`src/rtl/duel_pkg.sv`:
```
// Shared types, state encoding and keypad codes for the two-player duel core.
package duel_pkg;

  typedef logic [10:0] coord_t;

  typedef enum logic [1:0] {
    ST_IDLE = 2'd0,
    ST_PLAY = 2'd1,
    ST_OVER = 2'd2
  } state_e;

  localparam logic [3:0] KEY_P1_DN   = 4'h0;
  localparam logic [3:0] KEY_P2_UP   = 4'h3;
  localparam logic [3:0] KEY_P1_UP   = 4'h5;
  localparam logic [3:0] KEY_P2_DN   = 4'h9;
  localparam logic [3:0] KEY_P1_FIRE = 4'hA;
  localparam logic [3:0] KEY_P2_FIRE = 4'hB;
  localparam logic [3:0] KEY_START   = 4'hF;

  // 1-D span test; incl selects touching-counts (<=) versus strict (<) overlap.
  function automatic logic span_overlap(coord_t a, coord_t aw, coord_t b, coord_t bw, logic incl);
    if (incl) return (a <= b + bw) && (b <= a + aw);
    return (a < b + bw) && (b < a + aw);
  endfunction

endpackage

```
`src/rtl/duel_if.sv`:
```
// Keypad-in / render-out bundle between the keypad driver, the duel core and the VGA renderers.
interface duel_if import duel_pkg::*; #(
  parameter int NB = 2
);
  logic             key_valid;
  logic [3:0]       key_code;
  coord_t           p1_y;
  coord_t           p2_y;
  logic [NB*11-1:0] b1_x;
  logic [NB*11-1:0] b1_y;
  logic [NB-1:0]    b1_act;
  logic [NB*11-1:0] b2_x;
  logic [NB*11-1:0] b2_y;
  logic [NB-1:0]    b2_act;
  logic [7:0]       score1;
  logic [7:0]       score2;
  state_e           state;
  logic [1:0]       winner;

  modport master (
    output key_valid, key_code,
    input  p1_y, p2_y, b1_x, b1_y, b1_act, b2_x, b2_y, b2_act, score1, score2, state, winner
  );

  modport slave (
    input  key_valid, key_code,
    output p1_y, p2_y, b1_x, b1_y, b1_act, b2_x, b2_y, b2_act, score1, score2, state, winner
  );
endinterface

```
`src/rtl/duel_bullet_bank.sv`:
```
// One player's bullet slots: lowest-free allocation on fire, per-tick advance or kill.
module duel_bullet_bank import duel_pkg::*; #(
  parameter int NB  = 2,
  parameter int DIR = 1,
  parameter int VEL = 1
) (
  input  logic             clk,
  input  logic             rst,
  input  logic             clear,
  input  logic             advance,
  input  logic             fire,
  input  coord_t           spawn_x,
  input  coord_t           spawn_y,
  input  logic [NB-1:0]    kill,
  output logic [NB*11-1:0] x,
  output logic [NB*11-1:0] y,
  output logic [NB-1:0]    act,
  output logic             full
);

  logic [NB-1:0] spawn_sel;

  always_comb begin
    spawn_sel = '0;
    full      = 1'b1;
    for (int i = 0; i < NB; i++) begin
      if (!act[i] && full) begin
        spawn_sel[i] = 1'b1;
        full         = 1'b0;
      end
    end
  end

  // A freshly spawned slot was inactive, so it can never also be advanced or killed.
  always_ff @(posedge clk) begin
    if (rst) begin
      x   <= '0;
      y   <= '0;
      act <= '0;
    end else begin
      for (int i = 0; i < NB; i++) begin
        if (clear) begin
          act[i] <= 1'b0;
        end else if (fire && spawn_sel[i]) begin
          act[i]        <= 1'b1;
          x[i*11 +: 11] <= spawn_x;
          y[i*11 +: 11] <= spawn_y;
        end else if (advance && act[i]) begin
          if (kill[i])      act[i]        <= 1'b0;
          else if (DIR > 0) x[i*11 +: 11] <= x[i*11 +: 11] + coord_t'(VEL);
          else              x[i*11 +: 11] <= x[i*11 +: 11] - coord_t'(VEL);
        end
      end
    end
  end

endmodule

```
`src/rtl/duel_engine.sv`:
```
// Duel game core: paddles, two bullet banks, collision/scoring and the match FSM.
// Define DUEL_FIRE_COOLDOWN_EN to add an 8-tick per-player fire cooldown.
// state | meaning
// IDLE  | after reset, waiting for the start key
// PLAY  | match running: keys move/fire, bullets resolve on each tick
// OVER  | a player reached WIN_SCORE; start key replays
module duel_engine import duel_pkg::*; #(
  parameter int NB         = 2,
  parameter int TICK_DIV   = 50_000,
  parameter int X_MAX      = 640,
  parameter int Y_MAX      = 480,
  parameter int MARGIN_TOP = 60,
  parameter int P1_X       = 25,
  parameter int P2_X       = 565,
  parameter int PLAYER_Y0  = 80,
  parameter int PLAYER_W   = 50,
  parameter int BULLET_W   = 5,
  parameter int WALL1_X    = 5,
  parameter int WALL2_X    = 625,
  parameter int WALL_W     = 10,
  parameter int VEL_P      = 10,
  parameter int VEL_B      = 1,
  parameter int WIN_SCORE  = 20
) (
  input logic   clk,
  input logic   rst,
  duel_if.slave bus
);

  localparam int         TW      = (TICK_DIV > 1) ? $clog2(TICK_DIV) : 1;
  localparam coord_t     C_Y0    = coord_t'(PLAYER_Y0);
  localparam coord_t     C_PW    = coord_t'(PLAYER_W);
  localparam coord_t     C_BW    = coord_t'(BULLET_W);
  localparam coord_t     C_P1X   = coord_t'(P1_X);
  localparam coord_t     C_P2X   = coord_t'(P2_X);
  localparam coord_t     C_TOP   = coord_t'(MARGIN_TOP);
  localparam coord_t     C_YMAX  = coord_t'(Y_MAX);
  localparam coord_t     C_VP    = coord_t'(VEL_P);
  localparam coord_t     C_HALF  = coord_t'(X_MAX / 2);
  localparam coord_t     C_W1_IN = coord_t'(WALL1_X + WALL_W);
  localparam coord_t     C_W2X   = coord_t'(WALL2_X);
  localparam coord_t     C_B1_X0 = coord_t'(P1_X + PLAYER_W);
  localparam coord_t     C_B2_X0 = coord_t'(P2_X - BULLET_W);
  localparam coord_t     C_MID   = coord_t'(PLAYER_W / 2);
  localparam logic [7:0] C_WIN   = 8'(WIN_SCORE);

  state_e           state_q, state_d;
  coord_t           p1_q, p1_d, p2_q, p2_d;
  logic [7:0]       s1_q, s1_d, s2_q, s2_d;
  logic [8:0]       sum1, sum2;
  logic [1:0]       win_q, win_d;
  logic             key_v_q;
  logic [3:0]       key_c_q;
  logic [TW-1:0]    tick_cnt;
  logic             tick, advance, clear, start;
  logic             fire1, fire2, cd1_ok, cd2_ok, b1_full, b2_full;
  logic [NB*11-1:0] b1_x, b1_y, b2_x, b2_y;
  logic [NB-1:0]    b1_act, b2_act, kill1, kill2;
  logic [3:0]       inc1, inc2;

  assign tick    = (tick_cnt == TW'(TICK_DIV - 1));
  assign advance = tick && (state_q == ST_PLAY);
  assign clear   = (state_d != ST_PLAY);
  assign sum1    = {1'b0, s1_q} + {5'b0, inc1};
  assign sum2    = {1'b0, s2_q} + {5'b0, inc2};

  always_ff @(posedge clk) begin
    if (rst) begin
      key_v_q  <= 1'b0;
      key_c_q  <= '0;
      tick_cnt <= '0;
    end else begin
      key_v_q  <= bus.key_valid;
      key_c_q  <= bus.key_code;
      tick_cnt <= tick ? '0 : tick_cnt + TW'(1);
    end
  end

  // Collisions on current positions; bullet pairs first, then player block, then wall.
  always_comb begin
    kill1 = '0;
    kill2 = '0;
    inc1  = '0;
    inc2  = '0;
    for (int i = 0; i < NB; i++) begin
      for (int j = 0; j < NB; j++) begin
        if (b1_act[i] && b2_act[j] && !kill1[i] && !kill2[j]
            && span_overlap(b1_x[i*11 +: 11], C_BW, b2_x[j*11 +: 11], C_BW, 1'b0)
            && span_overlap(b1_y[i*11 +: 11], C_BW, b2_y[j*11 +: 11], C_BW, 1'b0)) begin
          kill1[i] = 1'b1;
          kill2[j] = 1'b1;
          if (((b1_x[i*11 +: 11] + b2_x[j*11 +: 11] + C_BW) >> 1) >= C_HALF) inc1 = inc1 + 4'd1;
          else                                                                inc2 = inc2 + 4'd1;
        end
      end
    end
    for (int i = 0; i < NB; i++) begin
      if (b1_act[i] && !kill1[i]) begin
        if (span_overlap(b1_x[i*11 +: 11], C_BW, C_P2X, C_PW, 1'b1)
            && span_overlap(b1_y[i*11 +: 11], C_BW, p2_q, C_PW, 1'b1)) begin
          kill1[i] = 1'b1;
        end else if (b1_x[i*11 +: 11] + C_BW >= C_W2X) begin
          kill1[i] = 1'b1;
          inc1     = inc1 + 4'd2;
        end
      end
      if (b2_act[i] && !kill2[i]) begin
        if (span_overlap(b2_x[i*11 +: 11], C_BW, C_P1X, C_PW, 1'b1)
            && span_overlap(b2_y[i*11 +: 11], C_BW, p1_q, C_PW, 1'b1)) begin
          kill2[i] = 1'b1;
        end else if (b2_x[i*11 +: 11] <= C_W1_IN) begin
          kill2[i] = 1'b1;
          inc2     = inc2 + 4'd2;
        end
      end
    end
  end

  always_comb begin
    state_d = state_q;
    p1_d    = p1_q;
    p2_d    = p2_q;
    s1_d    = s1_q;
    s2_d    = s2_q;
    win_d   = win_q;
    start   = 1'b0;
    fire1   = 1'b0;
    fire2   = 1'b0;
    case (state_q)
      ST_PLAY: begin
        if (key_v_q) begin
          case (key_c_q)
            KEY_P1_UP:   if (p1_q > C_TOP)         p1_d = p1_q - C_VP;
            KEY_P1_DN:   if (p1_q + C_PW < C_YMAX) p1_d = p1_q + C_VP;
            KEY_P2_UP:   if (p2_q > C_TOP)         p2_d = p2_q - C_VP;
            KEY_P2_DN:   if (p2_q + C_PW < C_YMAX) p2_d = p2_q + C_VP;
            KEY_P1_FIRE: fire1 = cd1_ok;
            KEY_P2_FIRE: fire2 = cd2_ok;
            default:     ;
          endcase
        end
        if (tick) begin
          s1_d = sum1[8] ? 8'hFF : sum1[7:0];
          s2_d = sum2[8] ? 8'hFF : sum2[7:0];
        end
        if (s1_d >= C_WIN || s2_d >= C_WIN) begin
          state_d = ST_OVER;
          win_d   = (s1_d >= C_WIN) ? 2'd1 : 2'd2;
        end
      end
      default: begin
        if (key_v_q && key_c_q == KEY_START) begin
          start   = 1'b1;
          state_d = ST_PLAY;
          p1_d    = C_Y0;
          p2_d    = C_Y0;
          s1_d    = '0;
          s2_d    = '0;
          win_d   = '0;
        end
      end
    endcase
  end

  always_ff @(posedge clk) begin
    if (rst) begin
      state_q <= ST_IDLE;
      p1_q    <= C_Y0;
      p2_q    <= C_Y0;
      s1_q    <= '0;
      s2_q    <= '0;
      win_q   <= '0;
    end else begin
      state_q <= state_d;
      p1_q    <= p1_d;
      p2_q    <= p2_d;
      s1_q    <= s1_d;
      s2_q    <= s2_d;
      win_q   <= win_d;
    end
  end

`ifdef DUEL_FIRE_COOLDOWN_EN
  logic [3:0] cd1_q, cd2_q;

  assign cd1_ok = (cd1_q == '0);
  assign cd2_ok = (cd2_q == '0);

  always_ff @(posedge clk) begin
    if (rst || start) begin
      cd1_q <= '0;
      cd2_q <= '0;
    end else begin
      if (fire1 && !b1_full)          cd1_q <= 4'd8;
      else if (tick && cd1_q != '0)   cd1_q <= cd1_q - 4'd1;
      if (fire2 && !b2_full)          cd2_q <= 4'd8;
      else if (tick && cd2_q != '0)   cd2_q <= cd2_q - 4'd1;
    end
  end
`else
  assign cd1_ok = 1'b1;
  assign cd2_ok = 1'b1;
`endif

  duel_bullet_bank #(.NB(NB), .DIR(1), .VEL(VEL_B)) u_bank1 (
    .clk(clk), .rst(rst), .clear(clear), .advance(advance), .fire(fire1),
    .spawn_x(C_B1_X0), .spawn_y(p1_q + C_MID), .kill(kill1),
    .x(b1_x), .y(b1_y), .act(b1_act), .full(b1_full)
  );

  duel_bullet_bank #(.NB(NB), .DIR(-1), .VEL(VEL_B)) u_bank2 (
    .clk(clk), .rst(rst), .clear(clear), .advance(advance), .fire(fire2),
    .spawn_x(C_B2_X0), .spawn_y(p2_q + C_MID), .kill(kill2),
    .x(b2_x), .y(b2_y), .act(b2_act), .full(b2_full)
  );

  assign bus.p1_y   = p1_q;
  assign bus.p2_y   = p2_q;
  assign bus.b1_x   = b1_x;
  assign bus.b1_y   = b1_y;
  assign bus.b1_act = b1_act;
  assign bus.b2_x   = b2_x;
  assign bus.b2_y   = b2_y;
  assign bus.b2_act = b2_act;
  assign bus.score1 = s1_q;
  assign bus.score2 = s2_q;
  assign bus.state  = state_q;
  assign bus.winner = win_q;

endmodule

```
`src/flat_wrapper.sv`:
```
// flat-port wrapper written by rule: the top's interface ports become plain ports
module duel_engine_flat import duel_pkg::*;
#(
  parameter int NB         = 2,
  parameter int TICK_DIV   = 50_000,
  parameter int X_MAX      = 640,
  parameter int Y_MAX      = 480,
  parameter int MARGIN_TOP = 60,
  parameter int P1_X       = 25,
  parameter int P2_X       = 565,
  parameter int PLAYER_Y0  = 80,
  parameter int PLAYER_W   = 50,
  parameter int BULLET_W   = 5,
  parameter int WALL1_X    = 5,
  parameter int WALL2_X    = 625,
  parameter int WALL_W     = 10,
  parameter int VEL_P      = 10,
  parameter int VEL_B      = 1,
  parameter int WIN_SCORE  = 20
)
  (clk, rst, bus_key_valid, bus_key_code, bus_p1_y, bus_p2_y, bus_b1_x, bus_b1_y, bus_b1_act, bus_b2_x, bus_b2_y, bus_b2_act, bus_score1, bus_score2, bus_state, bus_winner);
  duel_if #(.NB(NB)) bus_i ();
  input logic clk;
  input logic rst;
  input wire logic [$bits(bus_i.key_valid)-1:0] bus_key_valid;
  input wire logic [$bits(bus_i.key_code)-1:0] bus_key_code;
  output wire logic [$bits(bus_i.p1_y)-1:0] bus_p1_y;
  output wire logic [$bits(bus_i.p2_y)-1:0] bus_p2_y;
  output wire logic [$bits(bus_i.b1_x)-1:0] bus_b1_x;
  output wire logic [$bits(bus_i.b1_y)-1:0] bus_b1_y;
  output wire logic [$bits(bus_i.b1_act)-1:0] bus_b1_act;
  output wire logic [$bits(bus_i.b2_x)-1:0] bus_b2_x;
  output wire logic [$bits(bus_i.b2_y)-1:0] bus_b2_y;
  output wire logic [$bits(bus_i.b2_act)-1:0] bus_b2_act;
  output wire logic [$bits(bus_i.score1)-1:0] bus_score1;
  output wire logic [$bits(bus_i.score2)-1:0] bus_score2;
  output wire logic [$bits(bus_i.state)-1:0] bus_state;
  output wire logic [$bits(bus_i.winner)-1:0] bus_winner;
  assign bus_i.key_valid = bus_key_valid;
  assign bus_i.key_code = bus_key_code;
  assign bus_p1_y = bus_i.p1_y;
  assign bus_p2_y = bus_i.p2_y;
  assign bus_b1_x = bus_i.b1_x;
  assign bus_b1_y = bus_i.b1_y;
  assign bus_b1_act = bus_i.b1_act;
  assign bus_b2_x = bus_i.b2_x;
  assign bus_b2_y = bus_i.b2_y;
  assign bus_b2_act = bus_i.b2_act;
  assign bus_score1 = bus_i.score1;
  assign bus_score2 = bus_i.score2;
  assign bus_state = bus_i.state;
  assign bus_winner = bus_i.winner;
  duel_engine #(.NB(NB), .TICK_DIV(TICK_DIV), .X_MAX(X_MAX), .Y_MAX(Y_MAX), .MARGIN_TOP(MARGIN_TOP), .P1_X(P1_X), .P2_X(P2_X), .PLAYER_Y0(PLAYER_Y0), .PLAYER_W(PLAYER_W), .BULLET_W(BULLET_W), .WALL1_X(WALL1_X), .WALL2_X(WALL2_X), .WALL_W(WALL_W), .VEL_P(VEL_P), .VEL_B(VEL_B), .WIN_SCORE(WIN_SCORE)) u_core (.clk(clk), .rst(rst), .bus(bus_i));
endmodule
```
`config.mk`:
```
export PLATFORM = asap7
export DESIGN_NAME = duel_engine_flat
export DESIGN_NICKNAME = d
export VERILOG_FILES = /design/src/rtl/duel_pkg.sv /design/src/rtl/duel_if.sv /design/src/rtl/duel_bullet_bank.sv /design/src/rtl/duel_engine.sv /design/src/flat_wrapper.sv
export SDC_FILE = /design/constraint.sdc
export NUM_CORES = 1
export LEC_CHECK = 0
export BUFFER_PORTS_ARGS = -buffer_cell BUFx2_ASAP7_75t_R
export CAP_MARGIN = 10
export CORE_MARGIN = 1
export CORE_UTILIZATION = 30
export CORNER = BC
export DETAILED_ROUTE_END_ITERATION = 10
export GPL_TIMING_DRIVEN = 1
export HOLD_SLACK_MARGIN = 8.0
export PLACE_DENSITY_LB_ADDON = 0.15
export SLEW_MARGIN = 5
export SYNTH_ARGS = -nofsm -noshare
export SYNTH_HDL_FRONTEND = slang
export SYNTH_HIERARCHICAL = 1
export SYNTH_MINIMUM_KEEP_SIZE = 0
export SYNTH_SLANG_ARGS = --single-unit
```
`constraint.sdc`:
```
# times in ps, capacitances in fF
create_clock -name clk -period 2130 [get_ports clk]
set_input_delay 426 -clock clk [delete_from_list [all_inputs] [get_ports clk]]
set_output_delay 426 -clock clk [all_outputs]
set_load 1 [all_outputs]
```
* Word-level counts from Yosys, hierarchy flattened
Index checks and enable logic that the tools add are counted.
** Operators by class
- Add/sub/neg operators :: 41
- Order comparisons :: 46
- Eq/ne operators :: 21
- Multiplexer cells :: 110
- Bitwise operators :: 1
- Reduce and logical (&&, ||, !) cells :: 89
** Operators with widths (count)
- 2-to-1 mux 11 bit :: 21
- less-than comparator 11 bit :: 16
- adder 11 x 3 -> 11 bit, second input constant :: 12
- 2-to-1 mux 4 bit :: 24
- <= comparator 11 bit :: 8
- 2-to-1 mux 8 bit :: 9
- logical AND 1 bit :: 52
- 2-to-1 mux 1 bit :: 47
- adder 11 bit :: 4
- case mux 11 bit (2 select lines) :: 2
- greater-or-equal comparator 10 x 9 -> 1 bit, second input constant :: 4
- adder 11 x 1 -> 11 bit, second input constant :: 2
- adder 11 x 4 -> 11 bit, second input constant :: 2
- adder 11 x 5 -> 11 bit, second input constant :: 2
- adder 11 x 6 -> 11 bit, second input constant :: 2
- greater-or-equal comparator 11 x 10 -> 1 bit, second input constant :: 2
- greater-than comparator 11 x 6 -> 1 bit, second input constant :: 2
- <= comparator 10 x 11 -> 1 bit, first input constant :: 2
- <= comparator 11 x 10 -> 1 bit, second input constant :: 2
- <= comparator 11 x 4 -> 1 bit, second input constant :: 2
- <= comparator 11 x 7 -> 1 bit, second input constant :: 2
- <= comparator 5 x 11 -> 1 bit, first input constant :: 2
- less-than comparator 11 x 9 -> 1 bit, second input constant :: 2
- subtractor 11 x 1 -> 11 bit, second input constant :: 2
- 25 further kinds :: 83
** Word-level totals
- Bits in registers :: 155
- Input port bits :: 7
- Output and inout port bits :: 134
- Logic and storage cells :: 329

* Depth between registers and ports, before layout
Gate-level depths: netlist of run 1.
- Depth in word-level cells :: 36
- Gate-level depth with buffers :: 39
- Depth with buffers taken out :: 35

* By module
The synthesis of run 1 kept the hierarchy.
** Modules (own cells, without submodules)
- duel_engine :: times used 1, cells each 1865, area an instance 207.823 sq um, seq. area each 17.788 sq um
- duel_bullet_bank at u_core.u_bank2 :: times used 1, cells each 300, area an instance 36.537 sq um, seq. area each 13.414 sq um
- duel_bullet_bank at u_core.u_bank1 :: times used 1, cells each 294, area an instance 35.021 sq um, seq. area each 13.414 sq um

* Least setup slack after synthesis of run 1
Ideal clock, no wire load.
- Kind :: register -> register
- From :: register u_core.u_bank1.x[15]
- To :: register u_core.u_bank1.x[15]
- Library setup time :: 15.4 ps
- Arrival :: 815.3 ps
- Required time :: 2114.6 ps
- Setup slack :: 1299.3 ps
- Cell stages (with the launch flop) :: 38
- Path buffers :: 3
- Clock period less this slack :: 830.7 ps
- Cells stage by stage :: DFFHQNx1 > INVx1 > BUFx2 > BUFx2 > NAND2x1 > FAx1 > OA21x2 > AND4x1 > INVx1 > OA21x2 > FAx1 > OR2x2 > AND3x1 > AO21x1 > AO22x1 > XNOR2x2 > NOR2x1 > OR3x1 > [2 not listed] > AND4x1 > AO21x1 > NOR2x1 > XNOR2x2 > FAx1 > FAx1 > INVx1 > OR4x1 > OA22x2 > AOI211x1 > AO31x2 > OA21x2 > NAND2x1 > OR4x1 > BUFx2 > NAND2x1 > AND2x2 > AO32x1
** Between the ends
- Longest elaborated chain between the ends :: 31
- Elaborated cells between the ends (all ways) :: 85
- Those cells by class :: add/sub: 14; order compare: 11; eq/ne: 2; mux: 38; bitwise: 1; reduce/logical: 19
** Ends and longest elaborated chain
- start, declared :: RTL line duel_bullet_bank.sv:15 : output logic [NB*11-1:0] x,
- start signal, assigned by index :: RTL line duel_bullet_bank.sv:46 : x[i*11 +: 11] <= spawn_x;
- start signal, assigned by index :: RTL line duel_bullet_bank.sv:50 : else if (DIR > 0) x[i*11 +: 11] <= x[i*11 +: 11] + coord_t'(VEL);
- start signal, assigned by index :: RTL line duel_bullet_bank.sv:51 : else x[i*11 +: 11] <= x[i*11 +: 11] - coord_t'(VEL);
- branches (longest 25 deep; another with adder 11 bit)
- logical OR 1 bit (*) :: RTL line duel_engine.sv:146 : if (s1_d >= C_WIN || s2_d >= C_WIN) begin
- 2-to-1 mux 2 bit (*) :: RTL line duel_engine.sv:146
- 2-to-1 mux 2 bit (*) :: RTL line duel_engine.sv:129 : case (state_q)
- != test 2 x 1 -> 1 bit (*) :: RTL line duel_engine.sv:63 : assign clear = (state_d != ST_PLAY);
- via u_core.clear :: RTL line duel_engine.sv:55 : logic tick, advance, clear, start;
- inverter 1 bit (no line) (*)
- AND reduction 3 bit (no line) (*)
Mark *: on every way through the listed nets, which the timed path passes. The select of a mux whose other input is x is not followed.
A chain may end at the register's enable or synchronous reset.

* Worst setup path after layout of run 1
- From :: register u_core.u_bank1.x[3]
- To :: register u_core.u_bank2.x[19]
** Between the ends
- Longest elaborated chain between the ends :: 36
- Elaborated cells between the ends (all ways) :: 106
- Those cells by class :: add/sub: 17; order compare: 11; eq/ne: 2; mux: 46; bitwise: 1; reduce/logical: 29
** Ends and longest elaborated chain (RTL line)
- branches (longest 30 deep; another with adder 11 bit)
- logical OR 1 bit (*) :: duel_engine.sv:146
- 2-to-1 mux 2 bit (*) :: duel_engine.sv:146
- 2-to-1 mux 2 bit (*) :: duel_engine.sv:129
- != test 2 x 1 -> 1 bit (*) :: duel_engine.sv:63
- via u_core.clear :: duel_engine.sv:55
- inverter 1 bit (no line) (*)
- AND reduction 3 bit (no line) (*)
- end signal, assigned by index :: duel_bullet_bank.sv:46
- end signal, assigned by index :: duel_bullet_bank.sv:50
- end signal, assigned by index :: duel_bullet_bank.sv:51
- end, declared :: duel_bullet_bank.sv:15
Marks and branches as above.

==> impl_metrics.csv, run 1 <==
group,metric,value,unit
floorplanning,fp.dieH,32.5,µm
finish,stdcell_count,2755,
sta,clock_skew,14.3,ps
critical_path,slowest_delay,90,ps
logic_synthesis,synth_area,279,µm²
placement,place_inst,2723,
floorplanning,die_area,1060,µm²
critical_path,crit_type,"reg -> reg",
global_route,globalRouteTotalUtil,9.75,%
floorplanning,fp.dieW,32.5,µm
detailed_routing,wl_per_cell,3.24,µm
finish,multi_input_area,206,µm²
detailed_routing,dr.first_iter.drc_count,654,
critical_path,crit_slowest_cell,"OR4x1",
floorplanning,start_util,30.3,%
finish,fillers,4392,
finish,mostFrequentLayoutCells,"INVx1 (262), AO21x1 (194), NAND2x1 (166)",
detailed_routing,firstDrtPassIters,4,
critical_path,cpLargestDelayFamily,"simple AND/OR/NAND/NOR gates",
detailed_routing,antenna_left,0,
sta,slew_viol_final,0,
global_route,grt_max_degree,39,
finish,drive_gt1_share,37.8,%
finish,final_common_cell,"INVx1",
finish,regArea,44.6,µm²
placement,gp_congestion,0.581,
critical_path,cp_max_fo,24,
clocking,cts_setup_buffers,0,
critical_path,start_kind,"flip-flop",
placement,placed_area,283,µm²
critical_path,cpMostUsedCell,"FAx1",
finish,syn_to_final_growth,4.41,%
critical_path,required,2182,ps
finish,post-route-util,31.7,%
sta,max_slew_margin,39.3,%
sta,fin_tns_setup,0,ps
critical_path,crit_arrival,1074,ps
clocking,cts_tree,"done",
clocking,cts_sinks,153,
clocking,cts_buffers,17,
clocking,cts.path.max_buffers,2,
outcome,status,"finished, final reports clean",
global_route,first_global_vias,20400,
clocking,cts_resized,0,
clocking,htreeDepth,4,
placement,place_ws,1118,ps
sta,tightest_slew,194,ps
critical_path,crit_path_end_kind,"flip-flop",
global_route,grt_overflow,0,
floorplanning,coreArea,921,µm²
global_route,grt_pass1_wl,12800,µm
detailed_routing,vias,23700,
finish,fin_nets,2481,
placement,dpl.hpwl,6860,µm
sta,timing.final.crit_share,48.0,%
detailed_routing,wl,8920,µm
finish,n_antenna_cell,0,
flow_run,max-cap-violations,0,
clocking,cts.clk_slew.worst_paths,13,ps
critical_path,critPathBufInv,2,
power_and_ir_drop,power.density,939,nW/µm²
logic_synthesis,postSynthCellCount,2457,
logic_synthesis,yosysWarnings,35,
sta,layout_min_cycle_time,1022,ps
sta,setup_slack,1108,ps
finish,final_cell_area,292,µm²
sta,rsz0062_at_grt,"false",
clocking,cts.hold.buffers_added,0,
detailed_routing,drc_errors,0,
detailed_routing,vias_per_cell,8.59,
sta,setup_viol,0,
clocking,cts_root_buffer,"BUFx8",
logic_synthesis,syn_area_per_cell,0.114,µm²
sta,clock.fmax,978,MHz
sta,finalHoldViolCount,0,
placement,placement.io_buffers,138,
min_path,hp-class,"reg -> reg",
floorplanning,std_cell_rows,112,
clocking,clock_latency,72,ps
power_and_ir_drop,p_leak,224,nW
floorplanning,io_pins,141,
power_and_ir_drop,ir_drop,0.657,mV
==> final cells by class <==
class	count	area share [%]
clock buffers	25	2.44
tie cells	51	0.765
flip-flops and latches	153	15.3
repair buffers	140	3.51
well taps	281	2.81
clock inverters	7	0.345
multi-input cells	1833	70.8
inverters	265	4.00
==> per-layer routing <==
layer	track usage, %	routed length (µm)
M3	18.7	4140
M6	0	0
M2	24.6	3940
M7	0	0
M4	2.94	738
M5	1.20	103
==> where the power goes <==
group,switching [mW],internal (mW)
Clock,0.0581,0.0988
Sequential,0.000504,0.109
Combinational,0.00476,0.00264
Total,0.0634,0.210
==> state kept, by name, indices dropped and copies added, names as in the netlist <==
register / cells
u_core/bus.score1: 8
u_core/bus.state: 2
u_core/key_v_q: 1
u_core/bus.p2_y: 10
u_core/bus.score2: 8
u_core/key_c_q: 4
u_core/u_bank2/x: 22
u_core/bus.winner: 2
u_core/u_bank2/y: 22
u_core/u_bank2/act: 2
u_core/u_bank1/x: 22
u_core/u_bank1/y: 22
u_core/tick_cnt: 16
u_core/bus.p1_y: 10
u_core/u_bank1/act: 2
==> per-stage QoR <==
| step | hold slack, ps | power [mW] |
|---|---|---|
| finish | 39.7 | 0.274 |
| global route | 40.6 | 0.281 |
| CTS | 39.7 | 0.276 |
| detailed placement | 39.4 | 0.120 |
| global placement | 39.2 | 0.120 |
| floorplan | 37.2 | 0.120 |
==> path summary, 6_finish.rpt <==
kind         slack [ps]                                 to  cells past startpoint                              start
min                  40  u_core/bus.score1[7]$_SDFFE_PP0P_                      1  u_core/bus.score1[7]$_SDFFE_PP0P_
max reg2reg        1108  u_core/u_bank2/x[19]$_SDFFE_PP0P_                     30   u_core/u_bank1/x[3]$_SDFFE_PP0P_
min reg2reg          40  u_core/bus.score1[7]$_SDFFE_PP0P_                      1  u_core/bus.score1[7]$_SDFFE_PP0P_
max                1108  u_core/u_bank2/x[19]$_SDFFE_PP0P_                     30   u_core/u_bank1/x[3]$_SDFFE_PP0P_
Power figures use the tool's default switching activity.
==> run 2: changes to the inputs <==
Clock period 2130 ps to 960 ps, I/O delays scaled along.
==> impl_metrics.csv, run 2 (synthesized netlist as in run 1, its figures left out) <==
group,metric,value,unit
outcome,status,"finished, final reports clean",
clocking,cts_tree,"done",
power_and_ir_drop,power.internal,0.479,mW
power_and_ir_drop,sequentialPowerShare,39.3,%
floorplanning,io_pins,141,
clocking,cts_root_buffer,"BUFx8",
critical_path,r2r_end,"u_core/u_bank2/x[9]$_SDFFE_PP0P_",
global_route,grt_max_degree,39,
placement,place_ws,31.3,ps
detailed_routing,wl_per_cell,3.14,µm
detailed_routing,firstDrtPassIters,4,
sta,tightest_slew,196,ps
sta,clock_skew,6.70,ps
sta,setup_slack,41.8,ps
clocking,cts.clk_slew.worst_paths,11,ps
critical_path,crit_path_end_kind,"flip-flop",
critical_path,required,1017,ps
critical_path,r2r_slack,42,ps
floorplanning,die_area,1060,µm²
sta,max_slew_margin,38.7,%
critical_path,slowest_delay,72,ps
min_path,hp-class,"reg -> reg",
critical_path,crit_start,"u_core/u_bank2/y[2]$_SDFFE_PP0P_",
finish,fin_nets,2543,
power_and_ir_drop,power.density,2070,nW/µm²
detailed_routing,vias,23900,
global_route,globalRouteTotalUtil,9.67,%
sta,setup_viol,0,
global_route,grt_overflow,0,
critical_path,crit_type,"reg -> reg",
sta,layout_min_cycle_time,918,ps
sta,slew_viol_final,0,
floorplanning,fp.dieW,32.5,µm
sta,timing.final.crit_share,95.6,%
finish,drive_gt1_share,39.3,%
floorplanning,std_cell_rows,112,
sta,clock.fmax,1090,MHz
finish,final_common_cell,"INVx1",
placement,placement.io_buffers,138,
finish,syn_to_final_growth,6.57,%
floorplanning,start_util,30.3,%
global_route,first_global_vias,20300,
critical_path,cp_max_fo,23,
power_and_ir_drop,p_leak,232,nW
placement,placed_area,288,µm²
floorplanning,fp.dieH,32.5,µm
critical_path,crit_slowest_cell,"FAx1",
critical_path,critical_path.endpoint,"u_core/u_bank2/x[9]$_SDFFE_PP0P_",
sta,fin_tns_setup,0,ps
clocking,cts.path.max_buffers,2,
detailed_routing,antenna_left,0,
clocking,clock_latency,65,ps
critical_path,r2r_cells,31,
power_and_ir_drop,p_sw,0.138,mW
power_and_ir_drop,pwr-share-comb,2.7,%
clocking,cts_sinks,153,
critical_path,crit_arrival,975,ps
clocking,cts.hold.buffers_added,0,
finish,n_antenna_cell,0,
global_route,grt_pass1_wl,12700,µm
detailed_routing,wl,8840,µm
finish,final_cell_area,298,µm²
floorplanning,coreArea,921,µm²
clocking,htreeDepth,4,
detailed_routing,drc_errors,0,
detailed_routing,vias_per_cell,8.49,
power_and_ir_drop,clkPwrFrac,58.0,%
finish,mostFrequentLayoutCells,"INVx1 (262), AO21x1 (194), NAND2x1 (165)",
sta,finalHoldViolCount,0,
placement,gp_congestion,0.605,
flow_run,max-cap-violations,0,
finish,fillers,4524,
placement,dpl.hpwl,6970,µm
power_and_ir_drop,swShare,22.3,%
critical_path,start_kind,"flip-flop",
power_and_ir_drop,ir_drop,1.45,mV
clocking,cts_buffers,17,
sta,rsz0062_at_grt,"false",
detailed_routing,dr.first_iter.drc_count,632,
critical_path,r2r_start,"u_core/u_bank2/y[2]$_SDFFE_PP0P_",
## run 2: cell types whose count changed in the layout (fill, tap and decap cells not counted), sizes merged
cell,previous run,this run
INV,271,270
BUF,165,228
## run 2: through the flow
stage / hold slack (ps) / util [%] / std cells / power (mW)
2_1_floorplan: 37.2 / - / 2506 / 0.265
3_3_place_gp: 39.1 / 31.3 / 2780 / 0.267
3_5_place_dp: 39.3 / 31.3 / 2780 / 0.267
4_1_cts: 39.6 / 32.2 / 2812 / 0.622
5_1_grt: 42.2 / 32.3 / 2817 / 0.631
6_report: 40.5 / 32.3 / 2817 / 0.617
## run 2: layer usage
layer  vias up  global-route usage (%)  wire [µm]
M1        8832                       -          -
M3        1427                    18.5       4130
M2       13600                    24.6       3890
M4         106                    2.52        706
M6           2                       0          0
M7           -                       0          0
M5           2                    1.36        111
## run 2: how the worst min path moves through the flow
stage | start | to | slack (ps) | cells past startpoint
3_5_place_dp | u_core/bus.score1[7]$_SDFFE_PP0P_ | u_core/bus.score1[7]$_SDFFE_PP0P_ | 39 | 1
3_3_place_gp | u_core/bus.score1[7]$_SDFFE_PP0P_ | u_core/bus.score1[7]$_SDFFE_PP0P_ | 39 | 1
5_1_grt | u_core/bus.score1[7]$_SDFFE_PP0P_ | u_core/bus.score1[7]$_SDFFE_PP0P_ | 42 | 1
2_1_floorplan | u_core/bus.score1[7]$_SDFFE_PP0P_ | u_core/bus.score1[7]$_SDFFE_PP0P_ | 37 | 1
4_1_cts | u_core/bus.score1[7]$_SDFFE_PP0P_ | u_core/bus.score1[7]$_SDFFE_PP0P_ | 40 | 1
6_report | u_core/bus.score1[7]$_SDFFE_PP0P_ | u_core/bus.score1[7]$_SDFFE_PP0P_ | 40 | 1
## run 2: timing repair
item | CTS | global route
gates resized for setup | 0 | 1
setup buffers | 0 | 5
setup endpoints to repair | 0 | 6
## run 2: worst max-delay path: cells and delay by family, from the launching register on
kind	cells	cell delay [ps]
flip-flops	1	39
AND/OR/NAND/NOR	11	312
adder cells (fa/ha/maj)	3	138
AO/OA/AOI/OAI	10	226
XOR/XNOR	3	91
buffers and inverters	4	79
## run 2: power by group through the flow
stage | logic [mW] | registers [mW] | clock network (mW)
final | 0.0166 | 0.243 | 0.358
after global routing | 0.0176 | 0.242 | 0.371
after global placement | 0.0166 | 0.250 | 0
after detailed placement | 0.0166 | 0.250 | 0
after floorplan | 0.0150 | 0.250 | 0
after CTS | 0.0167 | 0.243 | 0.363
## run 2: cell type report
class | count | area [µm²] | area share (%)
sequential | 153 | 44.6 | 15.0
clock buffer | 26 | 7.60 | 2.55
tie | 51 | 2.23 | 0.750
timing repair buffer | 202 | 15.8 | 5.32
tap | 281 | 8.19 | 2.75
inverter | 265 | 11.6 | 3.91
clock inverter | 6 | 0.889 | 0.299
multi-input combinational | 1833 | 207 | 69.4
==> run 3: changes to the inputs <==
Settings changed: RECOVER_POWER set to 50.
Clock period 960 ps to 1030 ps, I/O delays scaled along.
==> impl_metrics.csv, run 3 (synthesized netlist as in run 1, its figures left out) <==
group,metric,value,unit
outcome,status,"finished, final reports clean",
critical_path,crit_path_end_kind,"flip-flop",
critical_path,crit_arrival,1002,ps
floorplanning,std_cell_rows,112,
clocking,cts_root_buffer,"BUFx8",
placement,dpl.hpwl,6900,µm
clocking,cts_setup_buffers,0,
placement,place_ws,98.0,ps
global_route,grt_pass1_wl,12800,µm
detailed_routing,wl_per_cell,3.18,µm
global_route,grt_max_degree,39,
finish,final_common_cell,"INVx1",
sta,rsz0062_at_grt,"false",
critical_path,r2r_slack,81,ps
sta,finalHoldViolCount,0,
sta,layout_min_cycle_time,949,ps
clocking,cts_tree,"done",
sta,setup_slack,80.6,ps
detailed_routing,wl_m2,3930,µm
finish,drive_gt1_share,38.7,%
min_path,hp-class,"reg -> reg",
critical_path,slowest_delay,71,ps
detailed_routing,dr_wl_m4,721,µm
power_and_ir_drop,p_leak,228,nW
clocking,cts.clk_slew.worst_paths,11,ps
floorplanning,coreArea,921,µm²
detailed_routing,antenna_left,0,
finish,mostFrequentLayoutCells,"INVx1 (265), AO21x1 (194), NAND2x1 (166)",
sta,max_slew_margin,35.3,%
detailed_routing,dr.first_iter.drc_count,636,
sta,timing.final.crit_share,92.2,%
finish,n_antenna_cell,0,
global_route,globalRouteTotalUtil,9.74,%
floorplanning,io_pins,141,
clocking,cts.path.max_buffers,2,
sta,fin_tns_setup,0,ps
finish,syn_to_final_growth,5.62,%
critical_path,start_kind,"flip-flop",
detailed_routing,wl,8890,µm
finish,stdcell_count,2797,
power_and_ir_drop,clkPwrFrac,57.0,%
critical_path,cp_max_fo,23,
critical_path,cpLargestDelayFamily,"compound AO/OA/AOI/OAI gates",
floorplanning,fp.dieW,32.5,µm
placement,placement.io_buffers,138,
clocking,cts_sinks,153,
global_route,grt_overflow,0,
detailed_routing,vias_per_cell,8.61,
power_and_ir_drop,pwr-share-comb,2.8,%
power_and_ir_drop,p_sw,0.125,mW
clocking,cts_resized,0,
placement,place_inst,2768,
critical_path,critPathBufInv,3,
floorplanning,fp.dieH,32.5,µm
clocking,cts.hold.buffers_added,0,
clocking,htreeDepth,4,
detailed_routing,wl_m3,4140,µm
detailed_routing,top_layer,"M5",
sta,slew_viol_final,0,
detailed_routing,vias,24100,
placement,gp_congestion,0.599,
power_and_ir_drop,swShare,22.1,%
global_route,first_global_vias,20500,
flow_run,max-cap-violations,0,
sta,setup_viol,0,
floorplanning,start_util,30.3,%
finish,fin_nets,2526,
critical_path,crit_type,"reg -> reg",
power_and_ir_drop,power.internal,0.438,mW
critical_path,required,1083,ps
critical_path,crit_slowest_cell,"FAx1",
detailed_routing,firstDrtPassIters,4,
sta,tightest_slew,207,ps
power_and_ir_drop,sequentialPowerShare,40.2,%
detailed_routing,drc_errors,0,
sta,clock.fmax,1050,MHz
sta,clock_skew,7.81,ps
floorplanning,die_area,1060,µm²
power_and_ir_drop,ir_drop,1.63,mV
power_and_ir_drop,power.density,1910,nW/µm²
clocking,clock_latency,67,ps
clocking,cts_buffers,17,
[run 3: cell count changes in the layout (fill, tap and decap cells not counted), moves of 2 or more]
cell	previous run	this run
BUFx4f	4	1
BUFx3	61	23
BUFx6f	3	0
BUFx12	0	2
INVx2	2	0
INVx1	262	265
BUFx2	139	162
[run 3: final cells by class]
type	instances	area [µm²]
clock inverters	6	0.744
fillers	4452	626
multi-input cells	1833	206
repair buffers	185	13.8
flip-flops and latches	153	44.6
inverters	265	11.6
tie cells	51	2.23
well taps	281	8.19
clock buffers	23	7.20
[run 3: power by group through the flow]
stage	registers, mW	clock network, mW	logic [mW]
after floorplan	0.233	0	0.0140
after global placement	0.233	0	0.0154
after CTS	0.226	0.329	0.0155
after global routing	0.226	0.334	0.0164
final	0.226	0.321	0.0156
after detailed placement	0.233	0	0.0155
[run 3: metal layers]
| metal | global-route usage (%) | vias to the layer above |
|---|---|---|
| M6 | 0 | 0 |
| M5 | 1.38 | 0 |
| M2 | 24.6 | 13800 |
| M7 | 0 | - |
| M4 | 2.64 | 105 |
| M1 | - | 8795 |
| M3 | 18.7 | 1443 |
[run 3: final timing paths]
check | from | endpoint | cells past startpoint
hold reg to reg | u_core/bus.score1[7]$_SDFFE_PP0P_ | u_core/bus.score1[7]$_SDFFE_PP0P_ | 1
setup / recovery | u_core/u_bank1/x[1]$_SDFFE_PP0P_ | u_core/u_bank2/x[5]$_SDFFE_PP0P_ | 31
setup reg to reg | u_core/u_bank1/x[1]$_SDFFE_PP0P_ | u_core/u_bank2/x[5]$_SDFFE_PP0P_ | 31
hold / removal | u_core/bus.score1[7]$_SDFFE_PP0P_ | u_core/bus.score1[7]$_SDFFE_PP0P_ | 1
[run 3: through the flow]
step | area [µm²] | utilization (%) | hold slack, ps | power (mW)
after floorplan | 281 | - | 37.2 | 0.247
after global placement | 287 | 31.2 | 39.0 | 0.248
after detailed placement | 287 | 31.2 | 39.0 | 0.249
after CTS | 295 | 32.1 | 39.6 | 0.570
after global routing | 295 | 32.0 | 40.8 | 0.576
final | 295 | 32.0 | 40.2 | 0.563
